**src/rtl/mux4_sel_if.sv**
```systemverilog
// ---------------------------------------------------------------------------
// mux4_sel_if
//   Bundle of the data/select/enable signals of a 4:1 selector together with
//   its combinational and registered results.
//
//   master : the block that supplies sel, en and the four sources and
//            consumes the results (a testbench or an upstream steering block).
//   slave  : the selector itself.
//
//   Signals
//     en     load enable for the registered copy
//     sel    2-bit source select (00=in0, 01=in1, 10=in2, 11=in3)
//     in0-3  WIDTH-bit data sources
//     out    combinational in[sel]
//     out_q  registered copy of out
//     sel_q  select value captured together with out_q
// ---------------------------------------------------------------------------
interface mux4_sel_if #(
    parameter int WIDTH = 1
);
    logic             en;
    logic [1:0]       sel;
    logic [WIDTH-1:0] in0;
    logic [WIDTH-1:0] in1;
    logic [WIDTH-1:0] in2;
    logic [WIDTH-1:0] in3;
    logic [WIDTH-1:0] out;
    logic [WIDTH-1:0] out_q;
    logic [1:0]       sel_q;

    modport master (
        output en, sel, in0, in1, in2, in3,
        input  out, out_q, sel_q
    );

    modport slave (
        input  en, sel, in0, in1, in2, in3,
        output out, out_q, sel_q
    );
endinterface

```
**src/rtl/mux4_sel.sv**
```systemverilog
// ---------------------------------------------------------------------------
// mux4_sel
//   4:1 selector with a zero-latency combinational output and a registered
//   copy of the same result for timing-critical consumers.
//
//   Parameters
//     WIDTH      bit width of each source and of both results
//     RESET_VAL  value held in out_q while rst is asserted
//
//   Ports
//     clk        rising-edge clock for the registered path
//     rst        asynchronous, active-high reset of the registered path
//     bus        mux4_sel_if slave modport: en, sel, in0..in3 in;
//                out, out_q, sel_q out
//
//   Handshake: there is no valid/ready flow control. out follows sel and the
//   sources continuously; out_q/sel_q load on every rising clk edge where
//   en=1 and rst=0, and hold otherwise.
// ---------------------------------------------------------------------------
module mux4_sel #(
    parameter int               WIDTH     = 1,
    parameter logic [WIDTH-1:0] RESET_VAL = '0
) (
    input logic        clk,
    input logic        rst,
    mux4_sel_if.slave  bus
);

    logic [WIDTH-1:0] mux_out;

    // Flat case decode: the four codes are mutually exclusive, so there is no
    // priority chain. A non-binary sel (X/Z in simulation) matches none of the
    // explicit codes and lands in the default, forcing all zeros instead of
    // letting X reach the output.
    always_comb begin
        mux_out = '0;
        case (bus.sel)
            2'b00:   mux_out = bus.in0;
            2'b01:   mux_out = bus.in1;
            2'b10:   mux_out = bus.in2;
            2'b11:   mux_out = bus.in3;
            default: mux_out = '0;
        endcase
    end

    assign bus.out = mux_out;

    // Registered copy. It loads the same mux result that drives out, so a
    // simultaneous sel and data change is captured as one coherent value.
    always_ff @(posedge clk or posedge rst) begin
        if (rst) begin
            bus.out_q <= RESET_VAL;
            bus.sel_q <= 2'b00;
        end else if (bus.en) begin
            bus.out_q <= mux_out;
            bus.sel_q <= bus.sel;
        end
    end

endmodule

```
**src/flat_wrapper.sv**
```systemverilog
// flat-port wrapper written by rule: the top's interface ports become plain ports
module mux4_sel_flat 
#(
    parameter int               WIDTH     = 1,
    parameter logic [WIDTH-1:0] RESET_VAL = '0
)
  (clk, rst, bus_en, bus_sel, bus_in0, bus_in1, bus_in2, bus_in3, bus_out, bus_out_q, bus_sel_q);
  mux4_sel_if #(.WIDTH(WIDTH)) bus_i ();
  input logic clk;
  input logic rst;
  input wire logic [$bits(bus_i.en)-1:0] bus_en;
  input wire logic [$bits(bus_i.sel)-1:0] bus_sel;
  input wire logic [$bits(bus_i.in0)-1:0] bus_in0;
  input wire logic [$bits(bus_i.in1)-1:0] bus_in1;
  input wire logic [$bits(bus_i.in2)-1:0] bus_in2;
  input wire logic [$bits(bus_i.in3)-1:0] bus_in3;
  output wire logic [$bits(bus_i.out)-1:0] bus_out;
  output wire logic [$bits(bus_i.out_q)-1:0] bus_out_q;
  output wire logic [$bits(bus_i.sel_q)-1:0] bus_sel_q;
  assign bus_i.en = bus_en;
  assign bus_i.sel = bus_sel;
  assign bus_i.in0 = bus_in0;
  assign bus_i.in1 = bus_in1;
  assign bus_i.in2 = bus_in2;
  assign bus_i.in3 = bus_in3;
  assign bus_out = bus_i.out;
  assign bus_out_q = bus_i.out_q;
  assign bus_sel_q = bus_i.sel_q;
  mux4_sel #(.WIDTH(WIDTH), .RESET_VAL(RESET_VAL)) u_core (.clk(clk), .rst(rst), .bus(bus_i));
endmodule
```
**config.mk**
```make
export PLATFORM = asap7
export DESIGN_NAME = mux4_sel_flat
export DESIGN_NICKNAME = d
export VERILOG_FILES = /design/src/rtl/mux4_sel_if.sv /design/src/rtl/mux4_sel.sv /design/src/flat_wrapper.sv
export SDC_FILE = /design/constraint.sdc
export NUM_CORES = 1
export LEC_CHECK = 0
export BUFFER_PORTS_ARGS = -buffer_cell BUFx2_ASAP7_75t_R
export CAP_MARGIN = 20
export CORE_AREA = 2 2 6.1 6.3
export CORNER = WC
export DETAILED_ROUTE_END_ITERATION = 8
export DIE_AREA = 0 0 8.1 8.3
export HOLD_SLACK_MARGIN = 12.0
export PLACE_DENSITY = 0.37
export SLEW_MARGIN = 20
export SYNTH_ARGS = -nofsm -noshare
export SYNTH_HDL_FRONTEND = slang
export SYNTH_SLANG_ARGS = --single-unit
```
**constraint.sdc**
```tcl
# times in ps, capacitances in fF
create_clock -name clk -period 240 [get_ports clk]
set_clock_uncertainty 10 [all_clocks]
set_input_delay 12 -clock clk [delete_from_list [all_inputs] [get_ports clk]]
set_output_delay 12 -clock clk [all_outputs]
set_load 0.5 [all_outputs]
```
=== After elaboration in Yosys (flattened, before gate mapping) ===
Cells that the tools add are included.

* Register bits: 3
* Memory bits (read-only): 0
* Memories: 0
* Memory bits (writable): 0
* Latch bits: 0
* Logic and storage cells: 7

* Div/mod/pow operators: 0
* Equal/unequal tests: 3
* Shifts and indexed selects: 0
* Bitwise logic cells: 0
* Multipliers: 0
* $add $sub $neg: 0
* Magnitude comparators: 0
* Reduce and logical (&&, ||, !) cells: 1
* Mux-type cells: 1

{| class="wikitable"
|+ Operators with widths
! kind !! count
|-
| equality test 2 bit, second input constant || 2
|-
| case mux 1 bit (4 select lines) || 1
|-
| equality test 2 x 1 -> 1 bit, second input constant || 1
|-
| logical NOT 2 bit || 1
|}

=== Logic depth before layout (Yosys ltp) ===
Gate-level depths: netlist of the first run.

* Word-level depth: 2
* Gate-level depth with buffers: 3

=== Worst setup path before layout of the first run ===
No wires, ideal clock.

* Kind: register to register
* Start: reg u_core.bus.out_q (netlist name)
* End: reg u_core.bus.out_q (netlist name)
* Cell stages (with the launch flop): 3
* Required time: 191.9 ps
* Path buffers: 0
* Setup slack: 51.2 ps
* Period minus slack after synthesis: 188.8 ps
* Setup time: 38.1 ps
* Arrival time: 140.7 ps
* Path through: DFFASRHQNx1 -> AND2x2 -> AOI221x1

==> reports/qor.yml, run 1 <==
status: "complete, no violations"
worstPathRequired_ps: 251
hold_viol: 0
dp_hpwl_um: 63.5
place_inst: 67
yosys-top-cells-area: "DFFASRHQNx1 (42%), INVx1 (13%), NAND2x1 (9.6%), AOI21x1 (8.6%), AOI221x1 (7.5%)"
synth_top_area_share_pct: 41.7
synthArstFlopShare_pct: 100
port_buffers: 12
nNetsFinal: 58
startpoint_type: "flop"
total_power_mw: 0.0417
final_cells: 78
rsz0062_at_grt: "false"
yosys.area.top_type: "DFFASRHQNx1"
clk_pin_slew_ps: 15
power.density_nw_per_um2: 7770
slew_viol_final: 0
maxCapViolCount: 0
n_antenna_cell: 0
yosysMostFrequentCell: "INVx1"
grt_start_max_net_pins: 6
finalSetupViolCount: 0
fmax_ghz: 4.53
peakVddDrop_v: 0.00166
clock-sinks: 3
cts-root-buf: "BUFx2"
p_leak_nw: 43.3
io-pin-count: 13
grt_util_all_layers_pct: 1.66
final_util_pct: 33.2
synth_area_um2: 2.73
synth_seq_cells: 3
whs_ps: 17.1
syn_to_final_growth_pct: 96.8
coreArea_um2: 16.2
gp_routability_congestion: 0.474
dr.pass1.iters: 2
die_x_um: 8.10
synth.distinct_cells: 9
timing.final.crit_share_pct: 91.9
grt_pass1_wl_um: 126
via_count: 263
drc: 0
syn_area_per_cell_um2: 0.119
drt_iter0_drc: 7
cp_data_arrival_time_ps: 232
ys_top_cells_by_count: "INVx1 (8), DFFASRHQNx1 (3), NAND2x1 (3)"
postCtsSetupRepairBufs: 0
totalWireLength_um: 73
seq_area_frac_synth_pct: 41.7
tritoncts: "done"
synth_cells: 23
die_h_um: 8.30
clock_path_buffers: 2
start_util_pct: 16.8
finalCriticalPeriod_ps: 221
grt_pass1_vias: 274
die-area_um2: 67.2
synth_ff_type: "DFFASRHQNx1"
ys_warn_count: 1
setup-tns-final_ps: 0
tightestPinTransition_ps: 53.4
cts_max_level: 1
drive_gt1_share_pct: 58.3
ant_nets: 0
insertion_delay_ps: 50
placementRows: 15
post_drt_wl_per_cell_um: 0.936
cts_buffers: 3
vias_per_cell: 3.37
worstSetupPathType: "reg2reg"
grt_remaining_overflow: 0
min_path_type: "in2reg"
critPathMaxFanout: 2
critPathCaptureType: "flop"
maxSlewHeadroom_pct: 83.3
-- where the power goes --
group	leakage [nW]	switching (mW)	internal [mW]
Combinational	31.7	0.00430	0.00630
Sequential	7.89	0.000762	0.0114
Clock	3.77	0.00593	0.0129
Total	43.3	0.0110	0.0306
-- metrics by stage --
stage / instance area [um2] / worst slack (ps)
floorplan: 2.81 / 51.2
global placement: 4.56 / 48.0
detailed placement: 4.56 / 44.5
CTS: 5.29 / 19.4
global route: 5.37 / 11.8
finish: 5.37 / 19.5
-- critical path: stages, from the launching register on --
cell,delay (ps)
DFFASRHQNx1,93
AND2x2,40
AOI221x1,19
BUFx2,29
-- registers in the layout, summed over array words and instances, names as in the netlist --
| register | flops |
|---|---|
| u_core.bus.sel_q | 2 |
| u_core.bus.out_q | 1 |
-- cell type report --
type,instances,area (um2)
clock buffers,4,0.292
fillers,94,10.8
inverters,8,0.350
multi-input cells,11,1.20
flip-flops and latches,3,1.14
well taps,30,0.875
tie cells,3,0.131
repair buffers,19,1.39
-- what timing repair did --
item,CTS,global route
resized for setup,0,0
hold buffers,6,1
hold endpoints to repair,6,2
-- cell usage in the layout, fill, tap and decap left out --
master	count
BUFx2	23
INVx1	8
NAND2x1	3
DFFASRHQNx1	3
TIEHIx1	3
AND2x2	2
AOI21x1	2
OA21x2	2
OA211x2	1
AOI221x1	1
-- worst paths after layout --
path / startpoint / end / slack, ps / cells after the start
max: u_core.bus.out_q$_DFFE_PP0P_ / u_core.bus.out_q$_DFFE_PP0P_ / 19 / 3
min: bus_sel[1] / u_core.bus.sel_q[1]$_DFFE_PP0P_ / 17 / 4
max reg2reg: u_core.bus.out_q$_DFFE_PP0P_ / u_core.bus.out_q$_DFFE_PP0P_ / 19 / 3
min reg2reg: u_core.bus.sel_q[1]$_DFFE_PP0P_ / u_core.bus.sel_q[1]$_DFFE_PP0P_ / 73 / 1
max in group asynchronous: rst / u_core.bus.sel_q[1]$_DFFE_PP0P_ / 165 / 5
min in group asynchronous: rst / u_core.bus.out_q$_DFFE_PP0P_ / 37 / 5
-- cell families after synthesis --
group | synth area share [%]
buffers and inverters | 12.8
AO/OA/AOI/OAI | 27.8
AND/OR/NAND/NOR | 16.0
flip-flops | 41.7
other | 1.60
-- per-layer routing --
layer	up-vias	GRT usage, %	wire (um)
M1	115	-	-
M2	125	2.64	26
M3	18	2.09	23
M4	5	1.74	16
M5	0	2.12	7
M6	0	0	0
M7	-	0	0
(Power assumes the default switching activity.)
==> run 2: changes to the inputs <==
--- a/config.mk
+++ b/config.mk
@@ -5,14 +5,14 @@
 export SDC_FILE = /design/constraint.sdc
 export NUM_CORES = 1
 export LEC_CHECK = 0
-export BUFFER_PORTS_ARGS = -buffer_cell BUFx2_ASAP7_75t_R
 export CAP_MARGIN = 20
 export CORE_AREA = 2 2 6.1 6.3
 export CORNER = WC
 export DETAILED_ROUTE_END_ITERATION = 8
 export DIE_AREA = 0 0 8.1 8.3
+export DONT_BUFFER_PORTS = 1
+export GPL_TIMING_DRIVEN = 0
 export HOLD_SLACK_MARGIN = 12.0
-export PLACE_DENSITY = 0.37
 export SLEW_MARGIN = 20
 export SYNTH_ARGS = -nofsm -noshare
 export SYNTH_HDL_FRONTEND = slang
==> reports/qor.yml, run 2 (synthesis gave the netlist of run 1 again) <==
maxCapViolCount: 0
vias_per_cell: 3.34
drive_gt1_share_pct: 51.2
startpoint_type: "flop"
ant_nets: 0
die-area_um2: 67.2
postCtsSetupRepairBufs: 0
n_antenna_cell: 0
nNetsFinal: 51
total_power_mw: 0.0393
placementRows: 15
critPathCaptureType: "flop"
cts_max_level: 1
critPathMaxFanout: 2
die_h_um: 8.30
cts-root-buf: "BUFx2"
grt_pass1_wl_um: 112
insertion_delay_ps: 49
layout_common_cells: "BUFx2 (16), INVx1 (8), NAND2x1 (3), DFFASRHQNx1 (3), TIEHIx1 (3)"
hold_viol: 0
grt_util_all_layers_pct: 1.47
tightestPinTransition_ps: 52.1
cts_buffers: 3
peakVddDrop_v: 0.00139
maxSlewHeadroom_pct: 83.7
totalWireLength_um: 71
io-pin-count: 13
worstSetupPathType: "reg2reg"
largest-register: "u_core.bus.sel_q"
clock-sinks: 3
drt_iter0_drc: 2
timing.final.crit_share_pct: 91.8
fin_ws_ps: 19.7
grt_pass1_vias: 256
multiInputGateArea_um2: 1.20
largest_reg_flops: 2
post_drt_wl_per_cell_um: 1.00
fmax_ghz: 4.54
p_leak_nw: 37.2
fillers: 91
dp_hpwl_um: 56.8
reg_top3: "u_core.bus.sel_q (2), u_core.bus.out_q (1)"
post-place-ws_ps: 42.2
clk_pin_slew_ps: 14
syn_to_final_growth_pct: 78.1
gp_routability_congestion: 0.481
setup-tns-final_ps: 0
finalSetupViolCount: 0
status: "complete, no violations"
tritoncts: "done"
slew_viol_final: 0
max_stage_delay_ps: 92
crit_chain: "AND2x2 -> AOI221x1 -> BUFx2"
worstPathRequired_ps: 250
finalCriticalPeriod_ps: 220
clock_path_buffers: 2
cp_data_arrival_time_ps: 231
grt_start_max_net_pins: 5
cpMaxStageDelayCell: "DFFASRHQNx1"
drc: 0
start_util_pct: 16.8
layout_commonest_cell: "BUFx2"
rsz0062_at_grt: "false"
dr.pass1.iters: 2
min_path_type: "in2reg"
grt_remaining_overflow: 0
power.density_nw_per_um2: 8090
via_count: 237
regArea_um2: 1.14
coreArea_um2: 16.2
port_buffers: 0
die_x_um: 8.10
[run 2: path summary, 6_finish.rpt]
check                                           startpoint                         endpoint  slack (ps)  cells past startpoint
max                           u_core.bus.out_q$_DFFE_PP0P_     u_core.bus.out_q$_DFFE_PP0P_          20                      3
min                                             bus_sel[1]     u_core.bus.out_q$_DFFE_PP0P_          13                      3
max reg2reg                   u_core.bus.out_q$_DFFE_PP0P_     u_core.bus.out_q$_DFFE_PP0P_          20                      3
min reg2reg                u_core.bus.sel_q[1]$_DFFE_PP0P_  u_core.bus.sel_q[1]$_DFFE_PP0P_          98                      2
max in group asynchronous                              rst  u_core.bus.sel_q[1]$_DFFE_PP0P_         169                      5
min in group asynchronous                              rst  u_core.bus.sel_q[0]$_DFFE_PP0P_          32                      5
[run 2: stage by stage]
step	cells	util, %	area [um2]	hold WS [ps]
finish	71	30.0	4.86	12.8
global route	71	30.0	4.86	12.9
CTS	71	30.0	4.86	12.9
detailed placement	55	22.8	3.69	-14.5
global placement	55	22.8	3.69	-14.7
floorplan	25	-	2.81	-15.3
[run 2: area by class of cell]
class                   instances  area share, %
tie cells                       3           2.70
clock buffers                   4           6.01
flip-flops and latches          3           23.4
well taps                      30           18.0
inverters                       8           7.21
multi-input cells              11           24.6
repair buffers                 12           18.0
[run 2: repair_timing]
item                                   in CTS  in global routing
hold buffers                               12                  0
endpoints found under the hold margin       6                  0
gates resized for setup                     0                  0
[run 2: worst max-delay path: cells and delay by family (launching register included)]
| kind | cells | cell delay (ps) |
|---|---|---|
| DFF | 1 | 92 |
| and+or+nand+nor | 1 | 40 |
| AOI/OAI and AO/OA | 1 | 19 |
| buffers and inverters | 1 | 29 |
[run 2: layer usage]
metal / vias up / wire length [um] / share of wire [%] / global-route usage [%]
M4: 4 / 16 / 23 / 1.32
M7: - / 0 / 0 / 0
M5: 0 / 6 / 8.5 / 2.05
M3: 18 / 21 / 30 / 1.76
M1: 101 / - / - / -
M2: 114 / 27 / 38 / 2.48
M6: 0 / 0 / 0 / 0
[run 2: power by group]
group,internal [mW],switching (mW),total [mW]
Sequential,0.0114,0.000766,0.0122
Combinational,0.00482,0.00357,0.00841
Clock,0.0129,0.00575,0.0187
Total,0.0291,0.0101,0.0393
==> run 3: changes to the inputs <==
--- a/config.mk
+++ b/config.mk
@@ -5,7 +5,7 @@
 export SDC_FILE = /design/constraint.sdc
 export NUM_CORES = 1
 export LEC_CHECK = 0
-export CAP_MARGIN = 20
+export ABC_AREA = 1
 export CORE_AREA = 2 2 6.1 6.3
 export CORNER = WC
 export DETAILED_ROUTE_END_ITERATION = 8
==> reports/qor.yml, run 3 <==
status: "complete, no violations"
post_drt_wl_per_cell_um: 1.06
cts-hold-fix-buffers: 13
cts_max_level: 1
min_path_cells: 5
worstSetupPathType: "reg2reg"
worstPathRequired_ps: 251
rsz0062_at_grt: "false"
postCtsSetupRepairBufs: 0
max_stage_delay_ps: 91
critPathMaxFanout: 2
rr_endpoint: "u_core.bus.out_q$_DFFE_PP0P_"
synth_seq_cells: 3
cpMaxStageDelayCell: "DFFASRHQNx1"
finalSetupViolCount: 0
cts_buffers: 3
n_antenna_cell: 0
synth_ff_type: "DFFASRHQNx1"
fin_ws_ps: 20.2
critical-path-top-delay-family: "flip-flops"
dp_hpwl_um: 61.2
maxCapViolCount: 0
startpoint_type: "flop"
clk_pin_slew_ps: 15
reg2reg_depth: 3
via_count: 238
grt_pass1_wl_um: 128
syn_area_per_cell_um2: 0.121
tightestPinTransition_ps: 48.8
synthArstFlopShare_pct: 100
p_leak_nw: 39.8
rr_startpoint: "u_core.bus.out_q$_DFFE_PP0P_"
io-pin-count: 13
tritoncts: "done"
die-area_um2: 67.2
cp_data_arrival_time_ps: 231
finalCriticalPeriod_ps: 220
grt_start_max_net_pins: 7
insertion_delay_ps: 50
placementRows: 15
post-place-ws_ps: 43.7
die_h_um: 8.30
ys_top_cells_by_count: "INVx1 (4), NOR2x1 (4), DFFASRHQNx1 (3)"
clock-sinks: 3
peakVddDrop_v: 0.00218
start_util_pct: 17.2
ys_warn_count: 1
maxSlewHeadroom_pct: 84.7
vias_per_cell: 3.31
largest-register: "u_core.bus.sel_q"
hold_viol: 0
min-delay-start: "bus_sel[1]"
die_x_um: 8.10
drc: 0
synth.distinct_cells: 11
totalWireLength_um: 76
crit_chain: "OR2x2 -> NAND2x2 -> BUFx2"
cts_resized: 0
setup-tns-final_ps: 0
fmax_ghz: 4.55
grt_remaining_overflow: 0
grt_util_all_layers_pct: 1.66
port_buffers: 0
crit_buf_inv: 1
power.density_nw_per_um2: 7900
critPathCaptureType: "flop"
r2r_setup_slack_ps: 20
timing.final.crit_share_pct: 91.6
seq_area_frac_synth_pct: 40.8
hold_path_end: "u_core.bus.out_q$_DFFE_PP0P_"
drt_iter0_drc: 0
layout_commonest_cell: "BUFx2"
gp_routability_congestion: 0.477
cts-root-buf: "BUFx2"
synth_area_um2: 2.79
synth_cells: 23
coreArea_um2: 16.2
largest_reg_flops: 2
synth_top_area_share_pct: 40.8
syn_to_final_growth_pct: 79.0
grt_pass1_vias: 262
layout_common_cells: "BUFx2 (17), INVx1 (4), NOR2x1 (4)"
yosys.area.top_type: "DFFASRHQNx1"
ant_nets: 0
slew_viol_final: 0
min_path_type: "in2reg"
clock_path_buffers: 2
yosys-top-cells-area: "DFFASRHQNx1 (41%), NOR2x1 (13%), OAI21x1 (8.4%), AO21x1 (6.3%), INVx1 (6.3%)"
nNetsFinal: 52
dr.pass1.iters: 1
drive_gt1_share_pct: 50.0
reg_top3: "u_core.bus.sel_q (2), u_core.bus.out_q (1)"
-- run 3: changes by cell type after synthesis, sizes merged, moves of 2 or more --
cell and delta:
NOR2 +4, AND2 -2, OA21 -2, OR2 +2, AO21 +2, INV -3
OAI21 +2
-- run 3: layer usage --
metal | routed length [um] | vias up | GRT usage [%]
M1 | - | 102 | -
M2 | 22 | 112 | 2.33
M3 | 29 | 18 | 2.74
M4 | 15 | 6 | 1.62
M5 | 8 | 0 | 1.74
M6 | 0 | 0 | 0
M7 | 0 | - | 0
-- run 3: worst reg2reg max path, delay by kind of cell (launching register included) --
kind	cells	stage delay, ps
buf+inv	1	26
flops	1	91
simple gates	2	64
-- run 3: logic make-up after synthesis --
kind of cell           Yosys count  share of synthesized area [%]
DFF                              3                           40.8
other                            1                           1.57
and+or+nand+nor                  9                           30.4
buffers and inverters            5                           8.38
AOI/OAI and AO/OA                5                           18.8
-- run 3: how the worst max path moves through the flow --
stage	from	endpoint	slack, ps	cells after the start
5_1_grt	u_core.bus.out_q$_DFFE_PP0P_	u_core.bus.out_q$_DFFE_PP0P_	15	3
2_1_floorplan	u_core.bus.out_q$_DFFE_PP0P_	u_core.bus.out_q$_DFFE_PP0P_	49	2
6_report	u_core.bus.out_q$_DFFE_PP0P_	u_core.bus.out_q$_DFFE_PP0P_	20	3
4_1_cts	u_core.bus.out_q$_DFFE_PP0P_	u_core.bus.out_q$_DFFE_PP0P_	19	3
3_5_place_dp	u_core.bus.out_q$_DFFE_PP0P_	u_core.bus.out_q$_DFFE_PP0P_	44	2
3_3_place_gp	u_core.bus.out_q$_DFFE_PP0P_	u_core.bus.out_q$_DFFE_PP0P_	44	2
-- run 3: power by group --
group | internal [mW] | switching (mW)
Combinational | 0.00508 | 0.00385
Sequential | 0.0106 | 0.000755
Clock | 0.0129 | 0.00616
-- run 3: layout make-up --
type | count | area [um2]
Inverter | 5 | 0.233
Tie cell | 3 | 0.131
Fill cell | 88 | 11.2
Sequential cell | 3 | 1.14
Clock buffer | 4 | 0.292
Timing Repair Buffer | 13 | 0.948
Multi-Input combinational cell | 14 | 1.37
Tap cell | 30 | 0.875
-- run 3: per-stage QoR --
step	instances	util, %	total power [mW]	hold WS (ps)	instance area [um2]
3_5_place_dp	55	23.2	0.0169	-14.0	3.75
5_1_grt	72	30.8	0.0416	16.5	4.99
6_report	72	30.8	0.0394	16.5	4.99
2_1_floorplan	25	-	0.0162	-15.3	2.87
4_1_cts	72	30.8	0.0396	15.8	4.99
3_3_place_gp	55	23.2	0.0168	-14.5	3.75
